===== src/rtl/palette_decoder_if.sv =====
`default_nettype none
// ============================================================================
//  Module      : palette_decoder_if
//  Description : Bundle of palette-load, token-input and pixel-output signals
//                for palette_decoder. The master side loads the palette,
//                supplies tokens and consumes pixels; the slave side is the
//                decoder itself.
//  Revision    : 1.0 - initial release
// ============================================================================
interface palette_decoder_if #(
    parameter int RUN_W = 4
) ();
    // Palette load
    logic              set_reg;
    logic              color_val;
    logic [23:0]       color;
    logic [3:0]        pal_count;

    // Token input
    logic              in_val;
    logic [2:0]        in_idx;
    logic [RUN_W-1:0]  in_run;
    logic              in_rdy;

    // Pixel output
    logic              out_val;
    logic [23:0]       out_color;
    logic [2:0]        out_idx;
    logic              out_last;
    logic              out_rdy;

    modport master (
        output set_reg, color_val, color,
        output in_val, in_idx, in_run,
        output out_rdy,
        input  in_rdy, out_val, out_color, out_idx, out_last, pal_count
    );

    modport slave (
        input  set_reg, color_val, color,
        input  in_val, in_idx, in_run,
        input  out_rdy,
        output in_rdy, out_val, out_color, out_idx, out_last, pal_count
    );
endinterface
`default_nettype wire


===== src/rtl/palette_decoder.sv =====
`default_nettype none
// ============================================================================
//  Module      : palette_decoder
//  Description : Expands (index, run) tokens into 24-bit pixels looked up in
//                an 8-entry palette. Tokens are buffered in a small FIFO and
//                each one produces run+1 pixels under valid/ready flow
//                control, back to back across token boundaries.
//  Revision    : 1.0 - initial release
// ============================================================================
module palette_decoder #(
    parameter int FIFO_DEPTH = 4,
    parameter int RUN_W      = 4
) (
    input  wire logic         clk,
    input  wire logic         rst,
    palette_decoder_if.slave  bus
);

    localparam int c_ptr_w = (FIFO_DEPTH > 1) ? $clog2(FIFO_DEPTH) : 1;
    localparam int c_tok_w = 3 + RUN_W;
    localparam logic [c_ptr_w:0] c_full_count = (c_ptr_w + 1)'(FIFO_DEPTH);

    typedef enum logic [0:0] {
        S_IDLE = 1'b0,
        S_EMIT = 1'b1
    } state_t;

    // ------------------------------------------------------------------
    // Palette storage and load pointer
    // ------------------------------------------------------------------
    logic [23:0] r_pal [8];
    logic [2:0]  r_wp;
    logic [3:0]  r_pal_count;
    logic        w_pal_we;

    assign w_pal_we = bus.set_reg && bus.color_val;

    // Palette registers: cleared on reset, written at the load pointer
    always_ff @(posedge clk or posedge rst) begin
        if (rst) begin
            for (int i = 0; i < 8; i++) begin
                r_pal[i] <= 24'd0;
            end
        end else if (w_pal_we) begin
            r_pal[r_wp] <= bus.color;
        end
    end

    // Load pointer restarts whenever load mode is off and sticks at the last
    // entry, so any surplus words keep overwriting entry 7
    always_ff @(posedge clk or posedge rst) begin
        if (rst) begin
            r_wp        <= 3'd0;
            r_pal_count <= 4'd0;
        end else if (!bus.set_reg) begin
            r_wp        <= 3'd0;
        end else if (bus.color_val) begin
            r_pal_count <= {1'b0, r_wp} + 4'd1;
            if (r_wp != 3'd7) begin
                r_wp <= r_wp + 3'd1;
            end
        end
    end

    assign bus.pal_count = r_pal_count;

    // ------------------------------------------------------------------
    // Token FIFO
    // ------------------------------------------------------------------
    logic [c_tok_w-1:0] r_mem [FIFO_DEPTH];
    logic [c_ptr_w-1:0] r_wr_ptr;
    logic [c_ptr_w-1:0] r_rd_ptr;
    logic [c_ptr_w:0]   r_count;
    logic               w_full;
    logic               w_empty;
    logic               w_in_rdy;
    logic               w_push;
    logic               w_pop;
    logic [c_tok_w-1:0] w_head;

    assign w_full   = (r_count == c_full_count);
    assign w_empty  = (r_count == '0);
    // Full is judged on the registered count: a same-cycle pop does not make
    // room for a push, which keeps in_rdy free of any output-side path
    assign w_in_rdy = !w_full && !bus.set_reg;
    assign w_push   = bus.in_val && w_in_rdy;
    assign w_head   = r_mem[r_rd_ptr];

    assign bus.in_rdy = w_in_rdy;

    // Token storage needs no reset: the occupancy count decides validity
    always_ff @(posedge clk) begin
        if (w_push) begin
            r_mem[r_wr_ptr] <= {bus.in_idx, bus.in_run};
        end
    end

    // FIFO pointers and occupancy
    always_ff @(posedge clk or posedge rst) begin
        if (rst) begin
            r_wr_ptr <= '0;
            r_rd_ptr <= '0;
            r_count  <= '0;
        end else begin
            if (w_push) begin
                r_wr_ptr <= (r_wr_ptr == c_ptr_w'(FIFO_DEPTH - 1)) ? '0 : r_wr_ptr + 1'b1;
            end
            if (w_pop) begin
                r_rd_ptr <= (r_rd_ptr == c_ptr_w'(FIFO_DEPTH - 1)) ? '0 : r_rd_ptr + 1'b1;
            end
            case ({w_push, w_pop})
                2'b10:   r_count <= r_count + 1'b1;
                2'b01:   r_count <= r_count - 1'b1;
                default: r_count <= r_count;
            endcase
        end
    end

    // ------------------------------------------------------------------
    // Run expansion FSM
    // ------------------------------------------------------------------
    state_t           r_state;
    state_t           w_state_nxt;
    logic [2:0]       r_cur_idx;
    logic [RUN_W-1:0] r_cur_cnt;
    logic             w_cnt_dec;

    // State register
    always_ff @(posedge clk or posedge rst) begin
        if (rst) begin
            r_state <= S_IDLE;
        end else begin
            r_state <= w_state_nxt;
        end
    end

    // Next state: fetch a token when idle, count down the run while the sink
    // accepts, and chain straight into the next token if one is waiting
    always_comb begin
        w_state_nxt = r_state;
        w_pop       = 1'b0;
        w_cnt_dec   = 1'b0;
        case (r_state)
            S_IDLE: begin
                if (!w_empty) begin
                    w_pop       = 1'b1;
                    w_state_nxt = S_EMIT;
                end
            end
            S_EMIT: begin
                if (bus.out_rdy) begin
                    if (r_cur_cnt != '0) begin
                        w_cnt_dec = 1'b1;
                    end else if (!w_empty) begin
                        w_pop = 1'b1;
                    end else begin
                        w_state_nxt = S_IDLE;
                    end
                end
            end
            default: begin
                w_state_nxt = S_IDLE;
            end
        endcase
    end

    // Current token: loaded on every pop, decremented per accepted pixel
    always_ff @(posedge clk or posedge rst) begin
        if (rst) begin
            r_cur_idx <= 3'd0;
            r_cur_cnt <= '0;
        end else if (w_pop) begin
            r_cur_idx <= w_head[c_tok_w-1 -: 3];
            r_cur_cnt <= w_head[RUN_W-1:0];
        end else if (w_cnt_dec) begin
            r_cur_cnt <= r_cur_cnt - RUN_W'(1);
        end
    end

    // ------------------------------------------------------------------
    // Pixel outputs: zeroed while no pixel is offered; colour is a live
    // palette read so a rewrite during a stall shows up immediately
    // ------------------------------------------------------------------
    logic w_emit;

    assign w_emit        = (r_state == S_EMIT);
    assign bus.out_val   = w_emit;
    assign bus.out_idx   = w_emit ? r_cur_idx : 3'd0;
    assign bus.out_color = w_emit ? r_pal[r_cur_idx] : 24'd0;
    assign bus.out_last  = w_emit && (r_cur_cnt == '0);

endmodule
`default_nettype wire


===== src/flat_wrapper.sv =====
// flat-port wrapper written by rule: the top's interface ports become plain ports
module palette_decoder_flat 
#(
    parameter int FIFO_DEPTH = 4,
    parameter int RUN_W      = 4
)
  (clk, rst, bus_set_reg, bus_color_val, bus_color, bus_in_val, bus_in_idx, bus_in_run, bus_out_rdy, bus_in_rdy, bus_out_val, bus_out_color, bus_out_idx, bus_out_last, bus_pal_count);
  palette_decoder_if #(.RUN_W(RUN_W)) bus_i ();
  input  wire logic clk;
  input  wire logic rst;
  input wire logic [$bits(bus_i.set_reg)-1:0] bus_set_reg;
  input wire logic [$bits(bus_i.color_val)-1:0] bus_color_val;
  input wire logic [$bits(bus_i.color)-1:0] bus_color;
  input wire logic [$bits(bus_i.in_val)-1:0] bus_in_val;
  input wire logic [$bits(bus_i.in_idx)-1:0] bus_in_idx;
  input wire logic [$bits(bus_i.in_run)-1:0] bus_in_run;
  input wire logic [$bits(bus_i.out_rdy)-1:0] bus_out_rdy;
  output wire logic [$bits(bus_i.in_rdy)-1:0] bus_in_rdy;
  output wire logic [$bits(bus_i.out_val)-1:0] bus_out_val;
  output wire logic [$bits(bus_i.out_color)-1:0] bus_out_color;
  output wire logic [$bits(bus_i.out_idx)-1:0] bus_out_idx;
  output wire logic [$bits(bus_i.out_last)-1:0] bus_out_last;
  output wire logic [$bits(bus_i.pal_count)-1:0] bus_pal_count;
  assign bus_i.set_reg = bus_set_reg;
  assign bus_i.color_val = bus_color_val;
  assign bus_i.color = bus_color;
  assign bus_i.in_val = bus_in_val;
  assign bus_i.in_idx = bus_in_idx;
  assign bus_i.in_run = bus_in_run;
  assign bus_i.out_rdy = bus_out_rdy;
  assign bus_in_rdy = bus_i.in_rdy;
  assign bus_out_val = bus_i.out_val;
  assign bus_out_color = bus_i.out_color;
  assign bus_out_idx = bus_i.out_idx;
  assign bus_out_last = bus_i.out_last;
  assign bus_pal_count = bus_i.pal_count;
  palette_decoder #(.FIFO_DEPTH(FIFO_DEPTH), .RUN_W(RUN_W)) u_core (.clk(clk), .rst(rst), .bus(bus_i));
endmodule

===== config.mk =====
export PLATFORM = asap7
export DESIGN_NAME = palette_decoder_flat
export DESIGN_NICKNAME = d
export VERILOG_FILES = /design/src/rtl/palette_decoder_if.sv /design/src/rtl/palette_decoder.sv /design/src/flat_wrapper.sv
export SDC_FILE = /design/constraint.sdc
export NUM_CORES = 1
export LEC_CHECK = 0
export ABC_CLOCK_PERIOD_IN_PS = 780
export BUFFER_PORTS_ARGS = -buffer_cell BUFx2_ASAP7_75t_R
export CAP_MARGIN = 15
export CORE_MARGIN = 1
export CORE_UTILIZATION = 55
export CORNER = BC
export DETAILED_ROUTE_END_ITERATION = 8
export PLACE_DENSITY = 0.75
export SETUP_SLACK_MARGIN = 20.0
export SYNTH_ARGS = -nofsm -noshare
export SYNTH_HDL_FRONTEND = slang
export SYNTH_SLANG_ARGS = --single-unit

===== constraint.sdc =====
# times in ps, capacitances in fF
create_clock -name clk -period 780 [get_ports clk]
set_input_delay 78 -clock clk [delete_from_list [all_inputs] [get_ports clk]]
set_output_delay 78 -clock clk [all_outputs]
set_load 0.5 [all_outputs]

## Yosys cells after proc, flatten, opt, wreduce, memory -nomap -nowiden

Memory sizes are Yosys's and may differ from the RTL's.
Cells that the tools add are included.

| word-level totals | value |
|---|---|
| bits of input ports | 37 |
| bits in writable memories | 28 |
| bits in registers | 214 |
| memories | 1 |
| word-level logic and storage cells | 80 |

Memory list:

| name | words | width | read ports | clocked after Yosys merged registers in | wr ports | RTL line | RTL |
|---|---|---|---|---|---|---|---|
| u_core.r_mem | 4 | 7 | 1 | 0 | 1 | palette_decoder.sv:70 | `logic [c_tok_w-1:0] r_mem [FIFO_DEPTH];` |

| operators by class | value |
|---|---|
| eq/ne operators | 8 |
| order comparisons | 3 |
| reductions and logical operators | 14 |
| add/subtract/negate cells | 7 |
| mux-type cells | 28 |
| bitwise operators | 3 |

Operator list:

| operator | number |
|---|---|
| $bwmux W192 | 1 |
| $mux W24 | 4 |
| $bmux W24 S3 | 1 |
| $demux W24 S3 | 1 |
| $mux W3 | 4 |
| $mux W1 | 10 |
| $ge A4 B4 Y1 const B | 2 |
| $mux W4 | 2 |
| $not A3 Y4 | 2 |
| $add A3 B1 Y3 const B | 2 |
| $eq A2 B2 Y1 const B | 3 |
| $pmux W3 S2 | 1 |
| $logic_and A1 B1 Y1 | 5 |
| $add A2 B1 Y2 const B | 2 |
| $add A3 B1 Y4 const B | 1 |
| $logic_not A4 Y1 | 1 |
| $lt A4 B1 Y1 const B | 1 |
| $mux W2 | 2 |
| $ne A2 B1 Y1 const B | 2 |
| $pmux W1 S2 | 2 |
| $reduce_and A2 Y1 | 2 |
| $reduce_bool A2 Y1 | 2 |
| $reduce_bool A4 Y1 | 1 |
| $sub A4 B1 Y4 const B | 1 |
| 7 further kinds | 8 |

## Depth between registers and ports, before layout

Gate-level depths: netlist of run 1.

| logic depth | value |
|---|---|
| word-level depth | 7 |
| mapped depth | 9 |
| depth with buffers taken out | 5 |

## Least setup slack after synthesis of run 1

OpenSTA, ideal clock, no wires.

| path | value |
|---|---|
| kind | register to output |
| from | reg u_core.r_cur_idx[0] |
| to | out bus_out_color[10] |
| path slack | 540.9 ps |
| data required time | 702.0 ps |
| arrival | 161.1 ps |
| stages on the path, launching flop included | 7 |
| path buffers | 2 |
| path through | DFFASRHQNx1 -> INVx1 -> BUFx2 -> BUFx2 -> OA211x2 -> OR3x1 -> AND3x1 |

| on the way | value |
|---|---|
| longest elaborated chain between the ends | 5 |

Ends and longest elaborated chain:

| item | RTL line | RTL |
|---|---|---|
| start: declaration | palette_decoder.sv:124 | `logic [2:0] r_cur_idx;` |
| start signal: assignment | palette_decoder.sv:173 | `r_cur_idx <= w_head[c_tok_w-1 -: 3];` |
| $not A3 Y4 (implied by the code) | palette_decoder.sv:189 | `assign bus.out_color = w_emit ? r_pal[r_cur_idx] : 24'd0;` |
| $bmux W24 S3 | palette_decoder.sv:189 |  |
| $mux W24 (implied by the code) (2 in series) | palette_decoder.sv:189 |  |
| $mux W24 | palette_decoder.sv:189 |  |
| end: declaration | flat_wrapper.sv:20 | `output wire logic [$bits(bus_i.out_color)-1:0] bus_out_color;` |

No other way between the ends. The select of a mux whose other input is x is not followed.

## Worst setup path in the final report of run 1

| path | value |
|---|---|
| from | reg u_core.r_cur_idx[1] |
| to | out bus_out_color[17] |

The elaborated chain is that of the path after synthesis.

==> impl_metrics.yaml, run 1 <==
power_and_ir_drop:
  ir_drop_mv: 2.672
  seqPwrFrac: 0.387
  leakage_nw: 110.6
  net-switching-power_mw: 0.5861
  power_density_mw_per_mm2: 9046
  intPower_mw: 1.244
  netSwitchingFraction: 0.3202
  power_frac_clock: 0.218
  combinationalPowerShare: 0.395
logic_synthesis:
  synth_area_leaders: "DFFASRHQNx1, NAND2x1, OA21x2"
  yosys.area.top_type: "DFFASRHQNx1"
  yosys_warnings: 1
  postSynthCellCount: 1290
  synthesis.area_um2: 183.3
  synth_top_cell_area_share: 0.4426
  synth_common_cells: "NAND2x1, DFFASRHQNx1, OA21x2"
  ys_ff_latch: 242
  synth_flop_cell: "DFFASRHQNx1"
  syn_area_per_cell_um2: 0.1421
  yosysMostFrequentCell: "NAND2x1"
  yosys.cell_types.count: 33
  async_flop_share: 0.8843
  ys_seq_area_frac: 0.4871
route:
  drt_iter0_drc: 240
  wl_m4_um: 314
  num_vias: 12079
  wl_m3_mm: 1.719
  wl_per_cell_um: 1.998
  postRouteAntennaNets: 0
  dr.pass1.iters: 4
  drc: 0
  routed_wirelength_mm: 3.354
  wl_m2_mm: 1.244
  via_per_inst: 7.194
placed_design:
  hpwl_mm: 1.983
  gp_congestion: 0.5372
  portBuffers: 70
timing:
  slew_headroom: 0.2282
  finalSetupTns_ps: 0
  hold_slack_ps: 19.97
  fmax_mhz: 2063
  setup_viol: 0
  drv_slew: 0
  skew_ps: 6.680
  hold_viol: 0
  finalCritPeriodShare: 0.6215
  rsz0062_at_grt: "false"
  tightest_slew_ps: 247.0
  finalCriticalPeriod_ps: 484.8
die:
  start_util: 0.5568
  chipWidth_um: 20.26
  rows: 67
  pin_count: 71
  die_area_um2: 410.3
  coreArea_um2: 329.2
  fp.dieH_um: 20.26
clocking:
  postCtsSetupBuffers: 0
  cts_root_buf: "BUFx4"
  cts_resized: 0
  clk_latency_ps: 75
  clkSinkCount: 242
  cts_buffer_depth: 3
  hold_buffers: 0
  clkTransAtPathRegs_ps: 13
  cts_max_level: 1
  cts_tree: "done"
  cts_buffers: 28
critical_path:
  critPathLaunchType: "register"
  crit_type: "reg2out"
  critPathTopFamily: "flip-flops"
  r2r_slack_ps: 475
  rr_endpoint: "u_core.r_pal[127]"
  worstPathRequired_ps: 702
  critPathBufInv: 2
  startpoint: "u_core.r_cur_idx[1]"
  max_stage_delay_ps: 123
  crit_fanout: 98
  end_kind: "primary output"
  crit_slowest_cell: "DFFASRHQNx1"
  critical_path.cell_chain: "BUFx6f > OA211x2 > OR3x1 > AND3x1 > BUFx2"
  arrival_ps: 407
  r2r_start: "u_core.r_wp[2]"
  crit_cells: 5
  endpoint: "bus_out_color[17]"
  ff2ff_path_depth: 5
run:
  max_cap_viol_count: 0
layout:
  multi_input_area_um2: 80.06
  final_nets: 1560
  n_fill_cell: 1720
  drive_gt1_frac: 0.3126
  synthToLayoutAreaGrowth_pct: 10.41
  diodes: 0
  seq_area_um2: 89.29
global_route:
  grt_pass1_wl_mm: 5.522
  grt_usage: 0.1001
  grt_pass1_vias: 11311
  overflow: 0
  grt_max_degree: 115
hold_path:
  hold_depth: 2
  hold_path.class: "in2reg"
status:
  outcome: "completed"
## per-layer routing
metal  global-route usage  vias to the layer above  share of wire
M7                      0                        -              0
M3                 0.2172                      645           0.51
M4                0.01801                       78          0.094
M2                 0.2345                     6851           0.37
M6                      0                        0              0
M1                      -                     4505              -
M5                0.01571                        0          0.022
## cell families (layout without fill, tap and decap cells)
| group | count (synthesis) | after routing | share of synthesized area |
|---|---|---|---|
| buf+inv | 222 | 264 | 0.07588 |
| flops | 242 | 242 | 0.4871 |
| other cells | 1 | 214 | 0.0002386 |
| xor+xnor | 7 | 7 | 0.006125 |
| compound gates | 363 | 363 | 0.2095 |
| simple gates | 455 | 455 | 0.2211 |
## layout by cell type, fill, tap and decap left out, types with 2 or more instances in the layout
cell           n
XNOR2x2        6
NOR2x1        36
OA211x2      111
AO21x2         2
DFFHQNx1      28
TIEHIx1      214
OR4x1          6
NAND2x2        2
INVx3          6
BUFx3         11
AO21x1        37
BUFx12         5
BUFx8         26
AOI21x1        4
OR3x1         59
AND3x1        30
OA21x2       202
BUFx2         78
BUFx4f         2
NAND2x1      302
OAI21x1        6
BUFx6f         3
OR2x2          6
AND2x2         7
DFFASRHQNx1  214
INVx2          5
BUFx4          3
INVx1        123
AND3x4         3
## registers in the layout, summed over array words and instances (netlist names)
| name | count |
|---|---|
| u_core.bus.out_val | 1 |
| u_core.bus.pal_count | 4 |
| u_core.r_count | 3 |
| u_core.r_cur_cnt | 4 |
| u_core.r_cur_idx | 3 |
| u_core.r_mem | 28 |
| u_core.r_pal | 192 |
| u_core.r_rd_ptr | 2 |
| u_core.r_wp | 3 |
| u_core.r_wr_ptr | 2 |
## per-stage QoR
| stage | setup slack, ps | power (mW) | std cells | area (um2) | utilization |
|---|---|---|---|---|---|
| floorplan | 296.5 | 1.336 | 1503 | 192.6 | - |
| global placement | 278.3 | 1.439 | 1625 | 194.6 | 0.5912 |
| detailed placement | 275.1 | 1.444 | 1625 | 194.6 | 0.5912 |
| CTS | 194.5 | 1.839 | 1677 | 202.0 | 0.6137 |
| global route | 289.0 | 1.891 | 1679 | 202.4 | 0.6148 |
| finish | 295.2 | 1.831 | 1679 | 202.4 | 0.6148 |
## how the worst min path moves through the flow
stage	slack, ps	to	from
2_1_floorplan	37	u_core.bus.pal_count[3]	u_core.bus.pal_count[3]
3_3_place_gp	38	u_core.bus.pal_count[3]	u_core.bus.pal_count[3]
3_5_place_dp	38	u_core.bus.pal_count[3]	u_core.bus.pal_count[3]
4_1_cts	18	u_core.r_mem[3][0]	bus_in_run[0]
5_1_grt	15	u_core.r_mem[1][0]	bus_in_run[0]
6_report	20	u_core.r_mem[3][3]	bus_in_run[3]
## power groups by stage
stage / registers [mW] / logic, mW / clock network, mW
after CTS: 0.717 / 0.720 / 0.402
after global placement: 0.726 / 0.714 / 0
after floorplan: 0.682 / 0.654 / 0
final: 0.708 / 0.723 / 0.400
after global routing: 0.715 / 0.758 / 0.418
after detailed placement: 0.727 / 0.717 / 0
## cell type report
cell class / instances / area share
clock buffer: 45 / 0.03436
clock inverter: 7 / 0.002305
inverter: 127 / 0.02788
multi-input combinational: 825 / 0.3956
sequential: 242 / 0.4412
tap: 134 / 0.01931
tie: 214 / 0.04625
timing repair buffer: 85 / 0.03314
Note: power is estimated with default switching activity, not from simulation.
==> inputs of run 2 (changes only) <==
Settings changed: ABC_CLOCK_PERIOD_IN_PS 780 to 440, PLACE_DENSITY 0.75 to 0.78.
Clock period 780 ps to 440 ps, I/O delays scaled along.
==> run 2 against run 1 <==
Against the previous run:
- non-clock buffer count rose by 45
- flip-flop and latch count did not move
- core utilization rose by 1.1 points
- critical path type unchanged
==> impl_metrics.yaml, run 2 (same netlist as run 1, synthesis figures left out) <==
critical_path:
  crit_fanout: 120
  ff2ff_path_depth: 5
  critPathBufInv: 2
  critPathTopFamily: "simple AND/OR/NAND/NOR gates"
  critPathLaunchType: "register"
  worstPathRequired_ps: 396
  rr_endpoint: "u_core.r_pal[32]"
  r2r_slack_ps: 171
  max_stage_delay_ps: 47
  r2r_start: "u_core.r_wp[0]"
  crit_type: "reg2out"
  arrival_ps: 327
  crit_slowest_cell: "DFFASRHQNx1"
  critical_path.cell_chain: "BUFx6f > NAND2x1 > OA211x2 > OR3x1 > AND3x1 > BUFx2"
  end_kind: "primary output"
layout:
  synthToLayoutAreaGrowth_pct: 12.41
  reg_top3: "u_core.r_pal: 192 flops, u_core.r_mem: 28 flops"
  finish.utilization: 0.6259
  diodes: 0
  n_fill_cell: 1730
  largest_reg_flops: 192
  top_register: "u_core.r_pal"
  final_common_cell: "NAND2x1"
  fin_area_um2: 206.0
  final_cell_mix: "NAND2x1, DFFASRHQNx1, TIEHIx1"
  drive_gt1_frac: 0.3304
  final_nets: 1605
route:
  drc: 0
  wl_m2_mm: 1.261
  postRouteAntennaNets: 0
  wl_m3_mm: 1.772
  via_per_inst: 7.187
  wl_per_cell_um: 2.007
  routed_wirelength_mm: 3.452
  num_vias: 12361
  dr.pass1.iters: 4
  wl_m4_um: 330
  drt_iter0_drc: 255
placed_design:
  post_dp_cell_area_um2: 195.3
  portBuffers: 70
  hpwl_mm: 2.045
  gp_congestion: 0.5363
  place_ws_ps: 168.9
clocking:
  cts_max_level: 1
  clkTransAtPathRegs_ps: 12
  cts_buffer_depth: 3
  clk_latency_ps: 74
  cts_tree: "done"
  cts_buffers: 28
  clkSinkCount: 242
  cts_root_buf: "BUFx4"
  postCtsSetupBuffers: 0
die:
  start_util: 0.5568
  die_area_um2: 410.3
  chipWidth_um: 20.26
  pin_count: 71
  rows: 67
  fp.dieH_um: 20.26
  coreArea_um2: 329.2
global_route:
  grt_max_degree: 121
  overflow: 0
  grt_pass1_vias: 11419
  grt_pass1_wl_mm: 5.664
  grt_use_m3: 0.2196
  m2_usage: 0.2450
  grt_usage: 0.1031
  use_m4: 0.01953
  busiest_layer: "M2"
timing:
  finalCritPeriodShare: 0.8436
  hold_viol: 0
  finalCriticalPeriod_ps: 371.2
  tightest_slew_ps: 225.8
  setup_slack_ps: 68.80
  drv_slew: 0
  skew_ps: 4.661
  setup_viol: 0
  finalSetupTns_ps: 0
  rsz0062_at_grt: "false"
  fmax_mhz: 2694
  hold_slack_ps: 5.062
  slew_headroom: 0.2945
hold_path:
  min_to: "u_core.r_pal[42]"
  hold_depth: 3
  hp-start: "bus_color[18]"
  hold_path.class: "in2reg"
power_and_ir_drop:
  combinationalPowerShare: 0.406
  net-switching-power_mw: 1.035
  leakage_nw: 113.7
  power_density_mw_per_mm2: 15810
  intPower_mw: 2.221
  power_frac_clock: 0.222
  ir_drop_mv: 5.788
  seqPwrFrac: 0.372
  netSwitchingFraction: 0.3179
status:
  outcome: "completed"
run:
  max_cap_viol_count: 0
-- run 2: worst max path at each step --
stage	cells past startpoint	end	slack, ps	start
after global routing	5	bus_out_color[11]	70	u_core.r_cur_idx[2]
after detailed placement	7	u_core.r_pal[70]	169	bus_set_reg
after CTS	5	bus_out_color[19]	91	u_core.r_cur_idx[2]
after global placement	7	u_core.r_pal[69]	169	bus_set_reg
final	6	bus_out_color[18]	69	u_core.r_cur_idx[1]
after floorplan	1	u_core.bus.out_val	198	rst
-- run 2: tightest hold or removal path, cell delays in order --
cell and delay, ps:
BUFx2 11, BUFx2 18, OA21x2 18
-- run 2: final cells by class --
| type | count | area (um2) | area share |
|---|---|---|---|
| inverter | 127 | 5.657 | 0.02746 |
| timing repair buffer | 130 | 10.19 | 0.04946 |
| multi-input combinational | 825 | 80.06 | 0.3886 |
| tap | 134 | 3.907 | 0.01896 |
| sequential | 242 | 89.29 | 0.4333 |
| clock buffer | 48 | 7.582 | 0.03680 |
| tie | 214 | 9.360 | 0.04543 |
-- run 2: layer usage --
metal / vias to the layer above / part of all wire
M3: 697 / 0.51
M6: 0 / 0
M7: - / 0
M5: 0 / 0.025
M1: 4591 / -
M2: 6986 / 0.37
M4: 87 / 0.096
-- run 2: through the flow --
stage                     power (mW)  std cells
after global routing           3.361       1720
after detailed placement       2.536       1629
final                          3.257       1720
after global placement         2.524       1629
after CTS                      3.262       1719
after floorplan                2.359       1503
-- run 2: power groups by stage --
stage	Sequential [mW]	Combinational, mW	Clock (mW)
6_report	1.21	1.32	0.724
5_1_grt	1.22	1.38	0.757
4_1_cts	1.21	1.32	0.729
3_5_place_dp	1.23	1.31	0
3_3_place_gp	1.22	1.30	0
2_1_floorplan	1.20	1.16	0
-- run 2: timing repair --
| item | CTS | global route |
|---|---|---|
| hold endpoints to repair | 258 | 2 |
| hold buffers | 42 | 1 |
| gates resized for setup | 0 | 0 |
==> inputs of run 3 (changes only) <==
Settings changed: ABC_CLOCK_PERIOD_IN_PS 440 to 383, PLACE_DENSITY 0.78 to 0.75.
Clock period 440 ps to 383 ps, I/O delays scaled along.
==> run 3 against run 2 <==
Against the previous run:
- clock skew grew 1.7 ps
- highest routed layer unchanged
- sequential power increased by 15%
- core utilization is 0.97 points higher
==> impl_metrics.yaml, run 3 (same netlist as run 1, synthesis figures left out) <==
status:
  outcome: "completed"
hold_path:
  hold_path.class: "in2reg"
  min_to: "u_core.r_mem[3][2]"
  hp-start: "bus_in_run[2]"
  hold_depth: 4
layout:
  diodes: 0
  synthToLayoutAreaGrowth_pct: 14.15
  final_common_cell: "NAND2x1"
  final_nets: 1648
  largest_reg_flops: 192
  final_cell_mix: "NAND2x1, DFFASRHQNx1, TIEHIx1"
  reg_top3: "u_core.r_pal: 192 flops, u_core.r_mem: 28 flops"
  finish.utilization: 0.6356
  n_fill_cell: 1781
  drive_gt1_frac: 0.3497
  top_register: "u_core.r_pal"
die:
  die_area_um2: 410.3
  pin_count: 71
  coreArea_um2: 329.2
  start_util: 0.5568
  rows: 67
  fp.dieH_um: 20.26
  chipWidth_um: 20.26
critical_path:
  ff2ff_path_depth: 5
  crit_type: "reg2out"
  crit_fanout: 43
  rr_endpoint: "u_core.r_pal[158]"
  end_kind: "primary output"
  arrival_ps: 305
  critPathLaunchType: "register"
  critPathBufInv: 2
  worstPathRequired_ps: 345
  crit_slowest_cell: "DFFASRHQNx1"
  r2r_start: "u_core.r_wp[2]"
  r2r_slack_ps: 113
  critical_path.cell_chain: "BUFx6f > NAND2x1 > OA211x2 > OR3x1 > AND3x1 > BUFx2"
  critPathTopFamily: "flip-flops"
  max_stage_delay_ps: 75
global_route:
  grt_pass1_wl_mm: 5.591
  grt_max_degree: 66
  grt_usage: 0.1026
  grt_pass1_vias: 11160
  overflow: 0
clocking:
  cts_max_level: 1
  cts_tree: "done"
  cts_buffers: 28
  cts_root_buf: "BUFx4"
  cts_buffer_depth: 3
  clk_latency_ps: 75
  clkTransAtPathRegs_ps: 13
  clkSinkCount: 242
  cts_resized: 0
timing:
  skew_ps: 6.383
  finalSetupTns_ps: 0
  finalCritPeriodShare: 0.8969
  finalCriticalPeriod_ps: 343.5
  slew_headroom: 0.4418
  tightest_slew_ps: 178.6
  fmax_mhz: 2911
  setup_viol: 0
  rsz0062_at_grt: "false"
  hold_viol: 0
  drv_slew: 0
placed_design:
  hpwl_mm: 2.134
  portBuffers: 70
  gp_congestion: 0.5586
power_and_ir_drop:
  power_density_mw_per_mm2: 17860
  power_mw: 3.736
  ir_drop_mv: 4.978
  leakage_nw: 115.4
route:
  wl_m2_mm: 1.302
  dr.pass1.iters: 4
  wl_m3_mm: 1.788
  wl_m4_um: 336
  num_vias: 12400
  drc: 0
  wl_per_cell_um: 1.992
  routed_wirelength_mm: 3.520
  postRouteAntennaNets: 0
  via_per_inst: 7.018
  drt_iter0_drc: 335
run:
  max_cap_viol_count: 0
==> run 3: changes by cell type in the layout (fill, tap and decap cells not counted), sizes merged <==
cell	before	now
BUF	178	225
==> run 3: final cells by class <==
| cell class | count | area [um2] | share of cell area |
|---|---|---|---|
| sequential | 242 | 89.29 | 0.4267 |
| tie | 214 | 9.360 | 0.04474 |
| timing repair buffer | 173 | 13.46 | 0.06432 |
| multi-input combinational | 825 | 80.06 | 0.3826 |
| inverter | 127 | 5.657 | 0.02704 |
| tap | 134 | 3.907 | 0.01867 |
| clock buffer | 52 | 7.509 | 0.03589 |
==> run 3: tightest hold or removal path: stages <==
cell and delay, ps:
BUFx2 10, BUFx2 12, BUFx2 14, AO21x1 15
==> run 3: worst max-delay path by stage <==
| stage | slack (ps) | from | depth (start not counted) | endpoint |
|---|---|---|---|---|
| finish | 39 | u_core.r_cur_idx[1] | 6 | bus_out_color[3] |
| global route | 36 | u_core.r_cur_idx[1] | 6 | bus_out_color[3] |
| CTS | 50 | u_core.r_cur_idx[0] | 6 | bus_out_color[21] |
| detailed placement | 122 | bus_set_reg | 7 | u_core.r_pal[159] |
| global placement | 119 | bus_set_reg | 7 | u_core.r_pal[159] |
| floorplan | 146 | rst | 1 | u_core.bus.out_val |
==> run 3: report_power, final <==
part / total (mW) / switching [mW] / internal, mW
Combinational: 1.53 / 0.663 / 0.867
Sequential: 1.39 / 0.198 / 1.19
Clock: 0.816 / 0.334 / 0.482
==> run 3: through the flow <==
stage               setup WS [ps]  hold slack [ps]  cells  cell area (um2)
CTS                         49.60           0.5896   1763            208.9
detailed placement          122.0            39.95   1634            195.8
global route                35.95           0.1375   1767            209.2
global placement            119.2            39.97   1634            195.8
floorplan                   146.5            37.07   1503            192.6
finish                      39.48            3.689   1767            209.2
==> run 3: per-layer routing <==
| metal | track usage | part of all wire |
|---|---|---|
| M7 | 0 | 0 |
| M6 | 0 | 0 |
| M5 | 0.01740 | 0.026 |
| M4 | 0.01553 | 0.095 |
| M3 | 0.2165 | 0.51 |
| M2 | 0.2498 | 0.37 |
==> run 3: timing repair <==
| item | CTS | global route |
|---|---|---|
| hold buffers | 77 | 4 |
| hold endpoints to repair | 275 | 21 |
| setup buffers | 0 | 0 |
